--- src/rtl/simple_tap_ctrl_pkg.sv ---
// Shared types and constants for the tap memory bank sequencer.
// Bank geometry, FSM states and the packed bank-side strobe bundle.
package simple_tap_ctrl_pkg;

    localparam int LANES      = 6;
    localparam int LANE_W     = 32;
    localparam int DEPTH      = 4;
    localparam int ADDR_W     = $clog2(DEPTH);
    localparam int LANE_SEL_W = $clog2(LANES);
    localparam int WORD_W     = LANES * LANE_W;

    typedef enum logic {
        ST_IDLE,
        ST_READ
    } tap_ctrl_state_t;

    typedef struct packed {
        logic                  rd_vld;
        logic [ADDR_W-1:0]     rd_address;
        logic                  wr_vld;
        logic [ADDR_W-1:0]     wr_address;
        logic [WORD_W-1:0]     wr_data;
        logic                  sub_vld;
        logic [LANE_SEL_W-1:0] sub_addr;
        logic [LANE_W-1:0]     sub_data;
        logic                  inter;
        logic                  inter_first;
    } tap_int_192_4;

endpackage

--- src/rtl/simple_tap_ctrl_if.sv ---
// Requester, bank and tap-return signals of the tap controller.
// slave is the controller side, master the requester/bank side.
interface simple_tap_ctrl_if;
    import simple_tap_ctrl_pkg::*;

    logic                  rd_req;
    logic                  rd_gnt;
    logic                  ld_vld;
    logic                  ld_rdy;
    logic [ADDR_W-1:0]     ld_addr;
    logic [WORD_W-1:0]     ld_data;
    logic                  up_vld;
    logic                  up_rdy;
    logic [ADDR_W-1:0]     up_addr;
    logic [LANE_SEL_W-1:0] up_lane;
    logic [LANE_W-1:0]     up_data;
    logic                  mem_rd_vld;
    logic [ADDR_W-1:0]     mem_rd_address;
    logic                  mem_wr_vld;
    logic [ADDR_W-1:0]     mem_wr_address;
    logic [WORD_W-1:0]     mem_wr_data;
    logic                  mem_sub_vld;
    logic [LANE_SEL_W-1:0] mem_sub_addr;
    logic [LANE_W-1:0]     mem_sub_data;
    logic                  mem_inter;
    logic                  mem_inter_first;
    logic [WORD_W-1:0]     mem_rd_data;
    logic                  tap_vld;
    logic                  tap_last;
    logic [ADDR_W-1:0]     tap_addr;
    logic [WORD_W-1:0]     tap_data;
    logic                  busy;
    logic [15:0]           pass_cnt;

    modport slave (
        input  rd_req, ld_vld, ld_addr, ld_data,
        input  up_vld, up_addr, up_lane, up_data,
        input  mem_rd_data,
        output rd_gnt, ld_rdy, up_rdy,
        output mem_rd_vld, mem_rd_address,
        output mem_wr_vld, mem_wr_address, mem_wr_data,
        output mem_sub_vld, mem_sub_addr, mem_sub_data,
        output mem_inter, mem_inter_first,
        output tap_vld, tap_last, tap_addr, tap_data,
        output busy, pass_cnt
    );

    modport master (
        output rd_req, ld_vld, ld_addr, ld_data,
        output up_vld, up_addr, up_lane, up_data,
        output mem_rd_data,
        input  rd_gnt, ld_rdy, up_rdy,
        input  mem_rd_vld, mem_rd_address,
        input  mem_wr_vld, mem_wr_address, mem_wr_data,
        input  mem_sub_vld, mem_sub_addr, mem_sub_data,
        input  mem_inter, mem_inter_first,
        input  tap_vld, tap_last, tap_addr, tap_data,
        input  busy, pass_cnt
    );

endinterface

--- src/rtl/simple_tap_ctrl_arb.sv ---
// Idle-state arbiter: read vs write round-robin, load over update.
// last_was_rd alternates reads and writes so neither side starves.
module tap_ctrl_arb
    import simple_tap_ctrl_pkg::*;
(
    input  logic clk,
    input  logic reset,
    input  logic idle_i,
    input  logic rd_req_i,
    input  logic ld_vld_i,
    input  logic up_vld_i,
    output logic gnt_rd_o,
    output logic gnt_ld_o,
    output logic gnt_up_o
);

    logic last_was_rd_q;
    logic last_was_rd_d;
    logic wr_pend;

    always_comb begin
        wr_pend  = ld_vld_i | up_vld_i;
        gnt_rd_o = idle_i & rd_req_i & (~wr_pend | ~last_was_rd_q);
        gnt_ld_o = idle_i & ~gnt_rd_o & ld_vld_i;
        gnt_up_o = idle_i & ~gnt_rd_o & ~ld_vld_i & up_vld_i;
    end

    always_comb begin
        last_was_rd_d = last_was_rd_q;
        if (gnt_rd_o) begin
            last_was_rd_d = 1'b1;
        end else if (gnt_ld_o | gnt_up_o) begin
            last_was_rd_d = 1'b0;
        end
    end

    always_ff @(posedge clk) begin
        if (reset) begin
            last_was_rd_q <= 1'b0;
        end else begin
            last_was_rd_q <= last_was_rd_d;
        end
    end

endmodule

--- src/rtl/simple_tap_ctrl.sv ---
// Tap memory bank sequencer: atomic read passes, loads and lane updates.
// Bank strobes are built in a packed bundle and fanned out to the flat ports.
module simple_tap_ctrl
    import simple_tap_ctrl_pkg::*;
(
    input  logic               clk,
    input  logic               reset,
    simple_tap_ctrl_if.slave   bus
);

    localparam logic [ADDR_W-1:0]     LAST_ADDR = ADDR_W'(DEPTH - 1);
    localparam logic [LANE_SEL_W-1:0] LANE_LIM  = LANE_SEL_W'(LANES);

    tap_ctrl_state_t   state_q;
    tap_ctrl_state_t   state_d;
    logic [ADDR_W-1:0] rd_ptr_q;
    logic [ADDR_W-1:0] rd_ptr_d;
    logic              idle;
    logic              gnt_rd;
    logic              gnt_ld;
    logic              gnt_up;
    logic              issue_last;
    tap_int_192_4      mem_raw;
    tap_int_192_4      mem;

    logic              tap_vld_q;
    logic              tap_last_q;
    logic [ADDR_W-1:0] tap_addr_q;
    logic [15:0]       pass_cnt_q;
    logic [15:0]       pass_cnt_d;

    assign idle = (state_q == ST_IDLE) & ~reset;

    tap_ctrl_arb u_arb (
        .clk      (clk),
        .reset    (reset),
        .idle_i   (idle),
        .rd_req_i (bus.rd_req),
        .ld_vld_i (bus.ld_vld),
        .up_vld_i (bus.up_vld),
        .gnt_rd_o (gnt_rd),
        .gnt_ld_o (gnt_ld),
        .gnt_up_o (gnt_up)
    );

    always_comb begin
        state_d  = state_q;
        rd_ptr_d = rd_ptr_q;
        mem_raw  = '0;
        unique case (state_q)
            ST_IDLE: begin
                if (gnt_rd) begin
                    mem_raw.rd_vld      = 1'b1;
                    mem_raw.inter       = 1'b1;
                    mem_raw.inter_first = 1'b1;
                    rd_ptr_d            = ADDR_W'(1);
                    state_d             = ST_READ;
                end else if (gnt_ld) begin
                    mem_raw.wr_vld     = 1'b1;
                    mem_raw.wr_address = bus.ld_addr;
                    mem_raw.wr_data    = bus.ld_data;
                end else if (gnt_up && (bus.up_lane < LANE_LIM)) begin
                    mem_raw.sub_vld    = 1'b1;
                    mem_raw.sub_addr   = bus.up_lane;
                    mem_raw.sub_data   = bus.up_data;
                    mem_raw.wr_address = bus.up_addr;
                end
            end
            ST_READ: begin
                mem_raw.rd_vld     = 1'b1;
                mem_raw.rd_address = rd_ptr_q;
                mem_raw.inter      = 1'b1;
                rd_ptr_d           = rd_ptr_q + ADDR_W'(1);
                if (rd_ptr_q == LAST_ADDR) begin
                    state_d = ST_IDLE;
                end
            end
            default: state_d = ST_IDLE;
        endcase
    end

    // A reset cycle aborts any pass without issuing to the bank.
    assign mem        = reset ? '0 : mem_raw;
    assign issue_last = mem.rd_vld & (mem.rd_address == LAST_ADDR);
    assign pass_cnt_d = issue_last ? pass_cnt_q + 16'd1 : pass_cnt_q;

    always_ff @(posedge clk) begin
        if (reset) begin
            state_q    <= ST_IDLE;
            rd_ptr_q   <= '0;
            tap_vld_q  <= 1'b0;
            tap_last_q <= 1'b0;
            tap_addr_q <= '0;
            pass_cnt_q <= '0;
        end else begin
            state_q    <= state_d;
            rd_ptr_q   <= rd_ptr_d;
            tap_vld_q  <= mem.rd_vld;
            tap_last_q <= issue_last;
            tap_addr_q <= mem.rd_address;
            pass_cnt_q <= pass_cnt_d;
        end
    end

    assign bus.rd_gnt          = gnt_rd;
    assign bus.ld_rdy          = gnt_ld;
    assign bus.up_rdy          = gnt_up;
    assign bus.mem_rd_vld      = mem.rd_vld;
    assign bus.mem_rd_address  = mem.rd_address;
    assign bus.mem_wr_vld      = mem.wr_vld;
    assign bus.mem_wr_address  = mem.wr_address;
    assign bus.mem_wr_data     = mem.wr_data;
    assign bus.mem_sub_vld     = mem.sub_vld;
    assign bus.mem_sub_addr    = mem.sub_addr;
    assign bus.mem_sub_data    = mem.sub_data;
    assign bus.mem_inter       = mem.inter;
    assign bus.mem_inter_first = mem.inter_first;
    assign bus.tap_vld         = tap_vld_q;
    assign bus.tap_last        = tap_last_q;
    assign bus.tap_addr        = tap_addr_q;
    assign bus.tap_data        = tap_vld_q ? bus.mem_rd_data : '0;
    assign bus.busy            = gnt_rd | ((state_q == ST_READ) & ~reset);
    assign bus.pass_cnt        = pass_cnt_q;

endmodule
--- src/flat_wrapper.sv ---
// flat-port wrapper written by rule: the top's interface ports become plain ports
module simple_tap_ctrl_flat import simple_tap_ctrl_pkg::*;
  (clk, reset, bus_rd_req, bus_ld_vld, bus_ld_addr, bus_ld_data, bus_up_vld, bus_up_addr, bus_up_lane, bus_up_data, bus_mem_rd_data, bus_rd_gnt, bus_ld_rdy, bus_up_rdy, bus_mem_rd_vld, bus_mem_rd_address, bus_mem_wr_vld, bus_mem_wr_address, bus_mem_wr_data, bus_mem_sub_vld, bus_mem_sub_addr, bus_mem_sub_data, bus_mem_inter, bus_mem_inter_first, bus_tap_vld, bus_tap_last, bus_tap_addr, bus_tap_data, bus_busy, bus_pass_cnt);
  simple_tap_ctrl_if bus_i ();
  input  logic clk;
  input  logic reset;
  input wire logic [$bits(bus_i.rd_req)-1:0] bus_rd_req;
  input wire logic [$bits(bus_i.ld_vld)-1:0] bus_ld_vld;
  input wire logic [$bits(bus_i.ld_addr)-1:0] bus_ld_addr;
  input wire logic [$bits(bus_i.ld_data)-1:0] bus_ld_data;
  input wire logic [$bits(bus_i.up_vld)-1:0] bus_up_vld;
  input wire logic [$bits(bus_i.up_addr)-1:0] bus_up_addr;
  input wire logic [$bits(bus_i.up_lane)-1:0] bus_up_lane;
  input wire logic [$bits(bus_i.up_data)-1:0] bus_up_data;
  input wire logic [$bits(bus_i.mem_rd_data)-1:0] bus_mem_rd_data;
  output wire logic [$bits(bus_i.rd_gnt)-1:0] bus_rd_gnt;
  output wire logic [$bits(bus_i.ld_rdy)-1:0] bus_ld_rdy;
  output wire logic [$bits(bus_i.up_rdy)-1:0] bus_up_rdy;
  output wire logic [$bits(bus_i.mem_rd_vld)-1:0] bus_mem_rd_vld;
  output wire logic [$bits(bus_i.mem_rd_address)-1:0] bus_mem_rd_address;
  output wire logic [$bits(bus_i.mem_wr_vld)-1:0] bus_mem_wr_vld;
  output wire logic [$bits(bus_i.mem_wr_address)-1:0] bus_mem_wr_address;
  output wire logic [$bits(bus_i.mem_wr_data)-1:0] bus_mem_wr_data;
  output wire logic [$bits(bus_i.mem_sub_vld)-1:0] bus_mem_sub_vld;
  output wire logic [$bits(bus_i.mem_sub_addr)-1:0] bus_mem_sub_addr;
  output wire logic [$bits(bus_i.mem_sub_data)-1:0] bus_mem_sub_data;
  output wire logic [$bits(bus_i.mem_inter)-1:0] bus_mem_inter;
  output wire logic [$bits(bus_i.mem_inter_first)-1:0] bus_mem_inter_first;
  output wire logic [$bits(bus_i.tap_vld)-1:0] bus_tap_vld;
  output wire logic [$bits(bus_i.tap_last)-1:0] bus_tap_last;
  output wire logic [$bits(bus_i.tap_addr)-1:0] bus_tap_addr;
  output wire logic [$bits(bus_i.tap_data)-1:0] bus_tap_data;
  output wire logic [$bits(bus_i.busy)-1:0] bus_busy;
  output wire logic [$bits(bus_i.pass_cnt)-1:0] bus_pass_cnt;
  assign bus_i.rd_req = bus_rd_req;
  assign bus_i.ld_vld = bus_ld_vld;
  assign bus_i.ld_addr = bus_ld_addr;
  assign bus_i.ld_data = bus_ld_data;
  assign bus_i.up_vld = bus_up_vld;
  assign bus_i.up_addr = bus_up_addr;
  assign bus_i.up_lane = bus_up_lane;
  assign bus_i.up_data = bus_up_data;
  assign bus_i.mem_rd_data = bus_mem_rd_data;
  assign bus_rd_gnt = bus_i.rd_gnt;
  assign bus_ld_rdy = bus_i.ld_rdy;
  assign bus_up_rdy = bus_i.up_rdy;
  assign bus_mem_rd_vld = bus_i.mem_rd_vld;
  assign bus_mem_rd_address = bus_i.mem_rd_address;
  assign bus_mem_wr_vld = bus_i.mem_wr_vld;
  assign bus_mem_wr_address = bus_i.mem_wr_address;
  assign bus_mem_wr_data = bus_i.mem_wr_data;
  assign bus_mem_sub_vld = bus_i.mem_sub_vld;
  assign bus_mem_sub_addr = bus_i.mem_sub_addr;
  assign bus_mem_sub_data = bus_i.mem_sub_data;
  assign bus_mem_inter = bus_i.mem_inter;
  assign bus_mem_inter_first = bus_i.mem_inter_first;
  assign bus_tap_vld = bus_i.tap_vld;
  assign bus_tap_last = bus_i.tap_last;
  assign bus_tap_addr = bus_i.tap_addr;
  assign bus_tap_data = bus_i.tap_data;
  assign bus_busy = bus_i.busy;
  assign bus_pass_cnt = bus_i.pass_cnt;
  simple_tap_ctrl u_core (.clk(clk), .reset(reset), .bus(bus_i));
endmodule
--- config.mk ---
export PLATFORM = asap7
export DESIGN_NAME = simple_tap_ctrl_flat
export DESIGN_NICKNAME = d
export VERILOG_FILES = /design/src/rtl/simple_tap_ctrl_pkg.sv /design/src/rtl/simple_tap_ctrl_if.sv /design/src/rtl/simple_tap_ctrl_arb.sv /design/src/rtl/simple_tap_ctrl.sv /design/src/flat_wrapper.sv
export SDC_FILE = /design/constraint.sdc
export NUM_CORES = 1
export LEC_CHECK = 0
export BUFFER_PORTS_ARGS = -buffer_cell BUFx2_ASAP7_75t_R
export CAP_MARGIN = 25
export CORE_AREA = 2 2 27.9 28.1
export CORNER = BC
export CTS_CLUSTER_SIZE = 24
export DETAILED_ROUTE_END_ITERATION = 8
export DIE_AREA = 0 0 29.9 30.1
export SLEW_MARGIN = 20
export SYNTH_ARGS = -nofsm -noshare
export SYNTH_HDL_FRONTEND = slang
export SYNTH_SLANG_ARGS = --single-unit
--- constraint.sdc ---
# times in ps, capacitances in fF
create_clock -name clk -period 260 [get_ports clk]
set_clock_uncertainty 15 [all_clocks]
set_input_delay 26 -clock clk [delete_from_list [all_inputs] [get_ports clk]]
set_output_delay 26 -clock clk [all_outputs]
set_load 1 [all_outputs]
==> summary.md, run 1 <==
| Metric | Value |
|---|---|
| Outcome | `complete, but fails checks` |
| Failing checks | `setup timing` |
| Most instantiated library cell after synthesis | `AND2x2` |
| Die height | `~30 um` |
| Crit share post-route | `102%` |
| Final net count | `between 1500 and 2000` |
| Synthesized Nets | `between 1000 and 1500` |
| Via Count | `9831` |
| Final min period | `about 260 ps` |
| Crit path launch type | `flop` |
| Antenna cells | `0` |
| Worst EP arrival | `around 220 ps` |
| Number of global-route vias before repair | `between 9000 and 10000` |
| Total Wirelength | `between 7 and 8 mm` |
| M2 WL | `2.50 mm` |
| Max-Cap Viols | `0` |
| Wirelength per Cell | `roughly 4.6 um` |
| Max VDD drop | `4520 uV` |
| DR iter-0 viols | `between 100 and 150` |
| Worst skew pair latency | `approximately 34 ps` |
| Global placer's final weighted congestion | `0.634` |
| Pwr dens | `between 6000 and 7000 nW/um2` |
| Initial Util | `under 10%` |
| PnR Total Power | `around 930 uW` |
| DP Wirelength | `7.05 mm` |
| Final setup margin | `-4.25 ps` |
| Total global-route track usage | `9.47%` |
| P&R area growth vs syn | `145%` |
| Synth top area share | `about 60%` |
| Seq/Total Area, Yosys | `12.3%` |
| Worst-path clk slew | `13 ps` |
| CTS Buffer Depth | `2` |
| Total grt overflow | `0` |
| ANT nets after route | `0` |
| Final Hold Viols | `0` |
| Drt first pass iters | `4` |
| I/O pin count | `880` |
| CTS H-Tree Depth | `1` |
| Post-synth ARST share | `0%` |
| # clock sinks | `24` |
| Die area | `900 um2` |
| Mapped Cells | `about 600` |
| Final TNS setup | `-133 ps` |
| Core Region | `around 670 um2` |
| Crit-path max cell delay | `41 ps` |
| Largest cells by area after synthesis | `AND2x2 60%, DFFHQNx1 12%, AND3x1 6.8%, BUFx2 6.5%, INVx1 1.9%` |
| M4 Routed Length | `about 1.6 mm` |
| CP most frequent cell | `AND2x2` |
| Area leader, netlist | `AND2x2` |
| Crit path kind | `flop to primary output` |
| Seq cells post-synth | `24` |
| Slew Limit Fails | `0` |
| Root Driver | `BUFx8` |
| Total CTS buffers | `3` |
| Dpl ws | `~9.6 ps` |
| DIE WIDTH | `roughly 30 um` |
| Synth warn | `1` |
| Setup crit end kind | `primary output` |
| Worst Path Max Fanout | `25` |
| CP max-delay cell | `DFFHQNx1` |
| # rows | `96` |
| Hold Crit Class | `primary input to flop` |
| First-pass GRT wire length | `9.27 mm` |
| Share of layout cells above drive strength 1 | `around 90%` |
| Top cells by count, synth | `389 x AND2x2, 51 x BUFx2, 44 x AND3x1` |
| Avg Synthesized Cell Area | `about 0.094 um2` |
| RSZ-0062 raised after global routing | `true` |
| # DRC | `0` |
| Worst slew pin tran | `~90 ps` |
| Required time worst endpoint | `219 ps` |
| PortBufs | `approximately 900` |
| CTS tree | `done` |
| Final setup violation count | `69` |
| Post-synth cell types | `28` |
| Worst hold slack | `~7.3 ps` |
| Leakage | `0.111 uW` |
| Worst slew margin | `a little under three quarters` |
| Routed wl M3 | `around 2.6 mm` |
| CP cell instances | `AND2x2 -> OA211x2 -> NOR2x2 -> BUFx3 -> BUFx10 -> AND2x2 -> BUFx2` |
| Synth Flop Type | `DFFHQNx1` |
| Achievable frequency | `3780 MHz` |
| Largest net degree at the start of global routing | `58` |
| Mapped Area | `57.0 um2` |
| Vias per cell | `5.74` |
[critical path: cells and delay by family (launching register included)]
kind / cells / cell delay (ps)
flops: 1 / 41
buf+inv: 3 / 55
simple gates: 3 / 57
compound gates: 1 / 29
[area by class of cell]
type,instances,area (um2)
Fill cell,3012,529
Timing Repair Buffer,923,75.4
Multi-Input combinational cell,497,48.7
Tap cell,241,7.03
Sequential cell,24,7.00
Inverter,25,1.12
Clock buffer,4,0.642
[metal layers]
metal	vias to the layer above	track usage (%)
M1	3563	-
M2	4568	16.5
M4	469	10.4
M7	-	0
M3	1229	13.9
M6	0	0
M5	2	7.37
[final timing paths]
| path | startpoint | endpoint | slack, ps | cells after the start |
|---|---|---|---|---|
| worst max-delay path | u_core.state_q$_SDFF_PP0_ | bus_mem_wr_data[72] | -4 | 7 |
| worst min-delay path | bus_rd_req | u_core.u_arb.last_was_rd_q$_SDFFE_PP0P_ | 7 | 4 |
| worst max register to register | u_core.state_q$_SDFF_PP0_ | u_core.bus.pass_cnt[11]$_SDFFE_PP0P_ | 39 | 6 |
| worst min register to register | u_core.bus.pass_cnt[13]$_SDFFE_PP0P_ | u_core.bus.pass_cnt[13]$_SDFFE_PP0P_ | 25 | 1 |
[logic make-up after synthesis]
logic type,count (synthesis),synth area share [%]
simple gates,476,73.6
buf+inv,84,9.77
flops,24,12.3
compound gates,18,3.53
xor+xnor,3,0.844
[registers in the layout, summed over array words and instances, names as in the netlist]
signal                      flops
u_core.state_q                  1
u_core.u_arb.last_was_rd_q      1
u_core.bus.tap_addr             2
u_core.bus.pass_cnt            16
u_core.rd_ptr_q                 2
u_core.bus.tap_last             1
u_core.bus.tap_vld              1
[where the power goes]
group / switching (uW) / leakage (uW) / total (uW) / internal (uW)
combinational: 270 / 0.106 / 677 / 406
sequential: 1.98 / 0.00394 / 145 / 143
clock: 45.1 / 0.000544 / 107 / 61.8
total: 317 / 0.111 / 928 / 611
[metrics by stage]
step	utilization, %	cell area (um2)	cells
5_1_grt	20.9	140	1714
2_1_floorplan	-	57.0	605
4_1_cts	19.8	133	1701
3_5_place_dp	18.8	126	1685
3_3_place_gp	18.8	126	1685
6_report	20.9	140	1714
[placed cells by master (no fill, tap or decap), drive strengths merged, types with 2 or more instances in the layout]
cell type and instances:
AOI21 3, OR2 5, OR4 5, AO32 2, AND3 46, OR3 10
INV 25, NOR2 7, NAND2 12, OA21 2, XNOR2 2, DFFHQN 24
BUF 927, AND2 389, OA211 3, AO21 3, OAI21 4
[repair_timing]
action	CTS	global route
setup endpoints to repair	162	194
endpoints found under the hold margin	1	0
pin swaps	27	45
resized for setup	99	143
gates cloned	6	9
hold buffers	2	0
setup buffers	4	7
Note: power is estimated with default switching activity, not from simulation.
==> run 2, diff against run 1 <==
--- a/config.mk
+++ b/config.mk
@@ -12,6 +12,7 @@
 export CTS_CLUSTER_SIZE = 24
 export DETAILED_ROUTE_END_ITERATION = 8
 export DIE_AREA = 0 0 29.9 30.1
+export SETUP_SLACK_MARGIN = 30.0
 export SLEW_MARGIN = 20
 export SYNTH_ARGS = -nofsm -noshare
 export SYNTH_HDL_FRONTEND = slang
==> constraint.sdc (replaced) <==
# times in ps, capacitances in fF
create_clock -name clk -period 220 [get_ports clk]
set_clock_uncertainty 15 [all_clocks]
set_input_delay 22 -clock clk [delete_from_list [all_inputs] [get_ports clk]]
set_output_delay 22 -clock clk [all_outputs]
set_load 1 [all_outputs]
==> summary.md, run 2 (synthesis results as in run 1) <==
| Metric | Value |
|---|---|
| Slew Limit Fails | `0` |
| Most frequent cells in the layout | `754 x BUFx2, 205 x AND2x2, 184 x AND2x4` |
| Worst R2R End | `u_core.bus.pass_cnt[11]$_SDFFE_PP0P_` |
| Total global-route track usage | `~9.0%` |
| Antenna cells | `0` |
| Worst slew pin tran | `between 80 and 90 ps` |
| Reg2Reg Setup Slack | `just under 5 ps` |
| Commonest non-fill, non-tap cell in the layout | `BUFx2` |
| CP max-delay cell | `DFFHQNx1` |
| Via Count | `roughly 10000` |
| M4 Routed Length | `between 1.5 and 2 mm` |
| Outcome | `complete, but fails checks` |
| CP cell instances | `AND2x2 -> OA211x2 -> NOR2x2 -> BUFx6f -> BUFx12f -> AND2x4 -> BUFx6f` |
| DP Wirelength | `around 6.6 mm` |
| Crit path kind | `flop to primary output` |
| Max-Cap Viols | `0` |
| Dpl cells | `roughly 1700` |
| P&R area growth vs syn | `173%` |
| Initial Util | `8.52%` |
| Total CTS buffers | `3` |
| Setup crit end kind | `primary output` |
| Max VDD drop | `~3600 uV` |
| Largest net degree at the start of global routing | `38` |
| Crit share post-route | `117%` |
| Final Hold Viols | `0` |
| Share of layout cells above drive strength 1 | `92.1%` |
| NetSw | `just over 400 uW` |
| Leakage | `about 0.13 uW` |
| R2R cell count | `6` |
| Total grt overflow | `0` |
| Worst EP arrival | `roughly 220 ps` |
| Routed wl M3 | `roughly 2.5 mm` |
| # rows | `96` |
| Pint | `about 800 uW` |
| Drt first pass iters | `4` |
| Total Wirelength | `~7.2 mm` |
| ANT nets after route | `0` |
| Hold Crit Class | `primary input to flop` |
| Fillers | `~3000` |
| Worst r2r src | `u_core.state_q$_SDFF_PP0_` |
| Crit path launch type | `flop` |
| Worst Path Max Fanout | `15` |
| Vias per cell | `approximately 5.8` |
| Number of global-route vias before repair | `between 9000 and 10000` |
| Final min period | `258 ps` |
| Worst-path clk slew | `13 ps` |
| Wirelength per Cell | `4.14 um` |
| Crit-path max cell delay | `roughly 43 ps` |
| Root Driver | `BUFx8` |
| Die height | `between 30 and 40 um` |
| DIE WIDTH | `about 30 um` |
| Sequential share of power | `between 10% and 20%` |
| Final net count | `between 1500 and 2000` |
| M2 WL | `~2.1 mm` |
| CP most frequent cell | `BUFx6f` |
| Pwr dens | `approximately 7700 nW/um2` |
| Achievable frequency | `about 3900 MHz` |
| Worst skew pair latency | `between 30 and 40 ps` |
| First-pass GRT wire length | `8.96 mm` |
| Final setup violation count | `between 200 and 250` |
| Die area | `900 um2` |
| Final setup margin | `-37.9 ps` |
| # clock sinks | `24` |
| Hold depth | `4` |
| Global placer's final weighted congestion | `roughly 0.65` |
| CTS H-Tree Depth | `1` |
| Min-Delay Endpoint | `u_core.rd_ptr_q[1]$_SDFFE_PP0P_` |
| CTS tree | `done` |
| DR iter-0 viols | `between 60 and 70` |
| CTS Buffer Depth | `2` |
| I/O pin count | `between 800 and 900` |
| Clock group share of total power | `10.0%` |
| Comb pwr share | `around three quarters` |
| Switching share of power | `roughly a third` |
| Worst slew margin | `between 70% and 80%` |
| Origin of the worst min-delay path | `reset` |
| PortBufs | `about 880` |
| Required time worst endpoint | `around 180 ps` |
| # DRC | `0` |
| Max reg flops | `16` |
| Fin util | `23.2%` |
| Failing checks | `setup timing` |
| Cell Count, Final, Fillers Out | `about 1700` |
| RSZ-0062 raised after global routing | `true` |
| Core Region | `669 um2` |
-- run 2: cell count changes in the layout (fill, tap and decap cells not counted), sizes merged --
cell  before  now
BUF      927  954
INV       25   27
-- run 2: power groups by stage --
| stage | sequential [uW] | combinational, uW | clock, uW |
|---|---|---|---|
| 3_5_place_dp | 176 | 782 | 0 |
| 3_3_place_gp | 176 | 782 | 0 |
| 2_1_floorplan | 177 | 379 | 0 |
| 4_1_cts | 172 | 898 | 120 |
| 5_1_grt | 172 | 948 | 124 |
| 6_report | 172 | 909 | 120 |
-- run 2: worst max-delay path by stage --
| stage | startpoint | end | slack [ps] |
|---|---|---|---|
| global placement | reset | bus_mem_wr_data[20] | -9 |
| global route | u_core.state_q$_SDFF_PP0_ | bus_mem_wr_data[191] | -44 |
| CTS | u_core.state_q$_SDFF_PP0_ | bus_mem_wr_data[39] | -35 |
| detailed placement | reset | bus_mem_wr_data[19] | -4 |
| floorplan | u_core.rd_ptr_q[0]$_SDFFE_PP0P_ | u_core.bus.pass_cnt[15]$_SDFFE_PP0P_ | -5 |
| finish | u_core.state_q$_SDFF_PP0_ | bus_mem_wr_data[100] | -38 |
-- run 2: worst max-delay path: cells and delay by family (launching register included) --
family	cells	cell delay, ps
simple gates	3	55
buf+inv	3	47
flops	1	43
compound gates	1	24
-- run 2: final cells by class --
class | count | area [um2] | area share, %
timing repair buffer | 951 | 83.0 | 53.4
multi-input combinational | 497 | 56.6 | 36.4
sequential | 24 | 7.03 | 4.52
tap | 241 | 7.03 | 4.52
inverter | 25 | 1.14 | 0.731
clock buffer | 3 | 0.525 | 0.338
timing repair inverter | 1 | 0.117 | 0.0750
clock inverter | 1 | 0.0729 | 0.0469
-- run 2: repair_timing --
action / 4_1_cts / 5_1_grt
resized for setup: 256 / 64
cloned: 13 / 3
setup buffers: 12 / 6
endpoints found under the setup margin: 433 / 444
hold buffers: 1 / 0
hold endpoints to repair: 1 / 0
pin swaps: 38 / 2
-- run 2: layer usage --
| layer | global-route usage (%) | share of wire [%] |
|---|---|---|
| M4 | 11.0 | 23 |
| M6 | 0.469 | 0.53 |
| M2 | 14.4 | 29 |
| M3 | 13.8 | 34 |
| M5 | 5.96 | 13 |
| M7 | 0 | 0 |
-- run 2: per-stage QoR --
stage                     hold slack (ps)  setup TNS [ps]  power, uW  area (um2)  worst slack (ps)
after CTS                            4.87           -6531       1190         152             -34.9
after detailed placement             23.8           -25.7        958         138             -4.20
final                                4.98           -6910       1200         155             -37.9
after global placement               23.9            -116        958         138             -8.96
after floorplan                      3.02           -7.08        556        70.3             -4.54
after global routing                 6.08           -8643       1240         155             -43.7
==> run 3, diff against run 2 <==
--- a/config.mk
+++ b/config.mk
@@ -12,6 +12,7 @@
 export CTS_CLUSTER_SIZE = 24
 export DETAILED_ROUTE_END_ITERATION = 8
 export DIE_AREA = 0 0 29.9 30.1
+export MAX_ROUTING_LAYER = M5
 export SETUP_SLACK_MARGIN = 30.0
 export SLEW_MARGIN = 20
 export SYNTH_ARGS = -nofsm -noshare
==> constraint.sdc (replaced) <==
# times in ps, capacitances in fF
create_clock -name clk -period 260 [get_ports clk]
set_clock_uncertainty 15 [all_clocks]
set_input_delay 26 -clock clk [delete_from_list [all_inputs] [get_ports clk]]
set_output_delay 26 -clock clk [all_outputs]
set_load 2 [all_outputs]
==> summary.md, run 3 (synthesis results as in run 1) <==
| Metric | Value |
|---|---|
| Worst Path Max Fanout | `26` |
| Required time worst endpoint | `between 200 and 250 ps` |
| Vias per cell | `between 5 and 6` |
| Pint | `618 uW` |
| Leakage | `around 0.11 uW` |
| Drt first pass iters | `4` |
| Final setup violation count | `50` |
| Worst slew margin | `between 70% and 80%` |
| Comb pwr share | `between 70% and 80%` |
| Antenna cells | `0` |
| P&R area growth vs syn | `146%` |
| Dpl cells | `around 1700` |
| Max VDD drop | `~3500 uV` |
| Total global-route track usage | `12.4%` |
| Outcome | `complete, but fails checks` |
| Crit path kind | `flop to primary output` |
| Final min period | `approximately 260 ps` |
| Most frequent cells in the layout | `792 x BUFx2, 325 x AND2x2, 66 x BUFx6f` |
| Share of layout cells above drive strength 1 | `91.0%` |
| Cell Count, Final, Fillers Out | `around 1700` |
| Clock group share of total power | `a little over a tenth` |
| First-pass GRT wire length | `9.30 mm` |
| Die height | `30.1 um` |
| # DRC | `0` |
| CTS tree | `done` |
| Core Region | `669 um2` |
| Total Wirelength | `between 7 and 8 mm` |
| Worst slew pin tran | `between 90 and 100 ps` |
| DIE WIDTH | `about 30 um` |
| Worst hold slack | `between 7 and 8 ps` |
| Final setup margin | `-2.95 ps` |
| Max reg flops | `16` |
| Worst skew pair latency | `roughly 35 ps` |
| CTS H-Tree Depth | `1` |
| Global placer's final weighted congestion | `between 0.7 and 0.8` |
| # clock sinks | `24` |
| Crit share post-route | `101%` |
| Total CTS buffers | `3` |
| Setup crit end kind | `primary output` |
| Die area | `around 900 um2` |
| Commonest non-fill, non-tap cell in the layout | `BUFx2` |
| Switching share of power | `between 30% and 40%` |
| Sequential share of power | `between 10% and 20%` |
| Number of global-route vias before repair | `between 9000 and 10000` |
| Slew Limit Fails | `0` |
| DR iter-0 viols | `162` |
| Dpl ws | `~16 ps` |
| Initial Util | `roughly 8.5%` |
| NetSw | `approximately 360 uW` |
| ANT nets after route | `0` |
| Origin of the worst min-delay path | `reset` |
| PnR Total Power | `981 uW` |
| RSZ-0062 raised after global routing | `true` |
| Largest net degree at the start of global routing | `between 50 and 60` |
| I/O pin count | `roughly 900` |
| Total grt overflow | `0` |
| Hold Crit Class | `primary input to flop` |
| Via Count | `roughly 9600` |
| Crit path launch type | `flop` |
| Final Hold Viols | `0` |
| Final net count | `between 1500 and 2000` |
| Wirelength per Cell | `about 4.5 um` |
| Pwr dens | `around 7000 nW/um2` |
| Worst EP arrival | `approximately 220 ps` |
| # rows | `between 90 and 100` |
| Achievable frequency | `between 3000 and 4000 MHz` |
| Worst r2r src | `u_core.bus.pass_cnt[3]$_SDFFE_PP0P_` |
| CTS Buffer Depth | `2` |
| Max-Cap Viols | `0` |
| Failing checks | `setup timing` |
| DP Wirelength | `roughly 7 mm` |
| CP Launch Point | `u_core.state_q$_SDFF_PP0_` |
| Root Driver | `BUFx8` |
| PortBufs | `879` |
| Worst-path clk slew | `approximately 13 ps` |
## run 3: cell count changes in the layout (fill, tap and decap cells not counted), sizes merged
| cell | previous run | this run |
|---|---|---|
| BUF | 954 | 926 |
| INV | 27 | 25 |
## run 3: worst max-delay path: stages (launching register included)
cell	delay, ps
DFFHQNx1	41
AND2x2	20
OA211x2	29
NOR2x2	14
BUFx6f	20
BUFx6f	22
AND2x2	18
BUFx2	15
## run 3: metrics by stage
step / area [um2] / TNS [ps] / util, %
2_1_floorplan: 57.0 / 0 / -
3_3_place_gp: 126 / 0 / 18.8
3_5_place_dp: 126 / 0 / 18.8
4_1_cts: 134 / -33.9 / 20.1
5_1_grt: 140 / -881 / 21.0
6_report: 140 / -64.3 / 21.0
## run 3: final cells by class
| cell class | count | area (um2) |
|---|---|---|
| fill | 3037 | 529 |
| timing repair buffer | 922 | 76.3 |
| multi-input combinational | 497 | 48.2 |
| tap | 241 | 7.03 |
| sequential | 24 | 7.00 |
| inverter | 25 | 1.14 |
| clock buffer | 4 | 0.642 |
## run 3: metal layers
| layer | global-route usage (%) | routed length, um | vias to the layer above |
|---|---|---|---|
| M2 | 16.1 | 2320 | 4443 |
| M1 | - | - | 3561 |
| M5 | 6.94 | 1050 | 0 |
| M3 | 14.5 | 2640 | 1135 |
| M4 | 10.8 | 1690 | 470 |
| M6 | - | 0 | 0 |
| M7 | - | 0 | - |
## run 3: timing repair
action	4_1_cts	5_1_grt
pin swaps	33	36
setup buffers	7	2
gates resized for setup	162	145
endpoints found under the hold margin	1	0
endpoints found under the setup margin	325	408
hold buffers	1	0
gates cloned	9	5
## run 3: final timing paths
path / endpoint / slack (ps) / cells after the start
hold / removal: u_core.rd_ptr_q[1]$_SDFFE_PP0P_ / 7 / 4
setup reg to reg: u_core.bus.pass_cnt[11]$_SDFFE_PP0P_ / 48 / 5
setup / recovery: bus_mem_wr_data[36] / -3 / 7
hold reg to reg: u_core.bus.pass_cnt[13]$_SDFFE_PP0P_ / 24 / 1
## run 3: power by group through the flow
stage | logic, uW | clock network, uW | registers, uW
finish | 729 | 108 | 145
global route | 765 | 113 | 145
CTS | 703 | 108 | 145
detailed placement | 645 | 0 | 149
global placement | 645 | 0 | 149
floorplan | 293 | 0 | 149
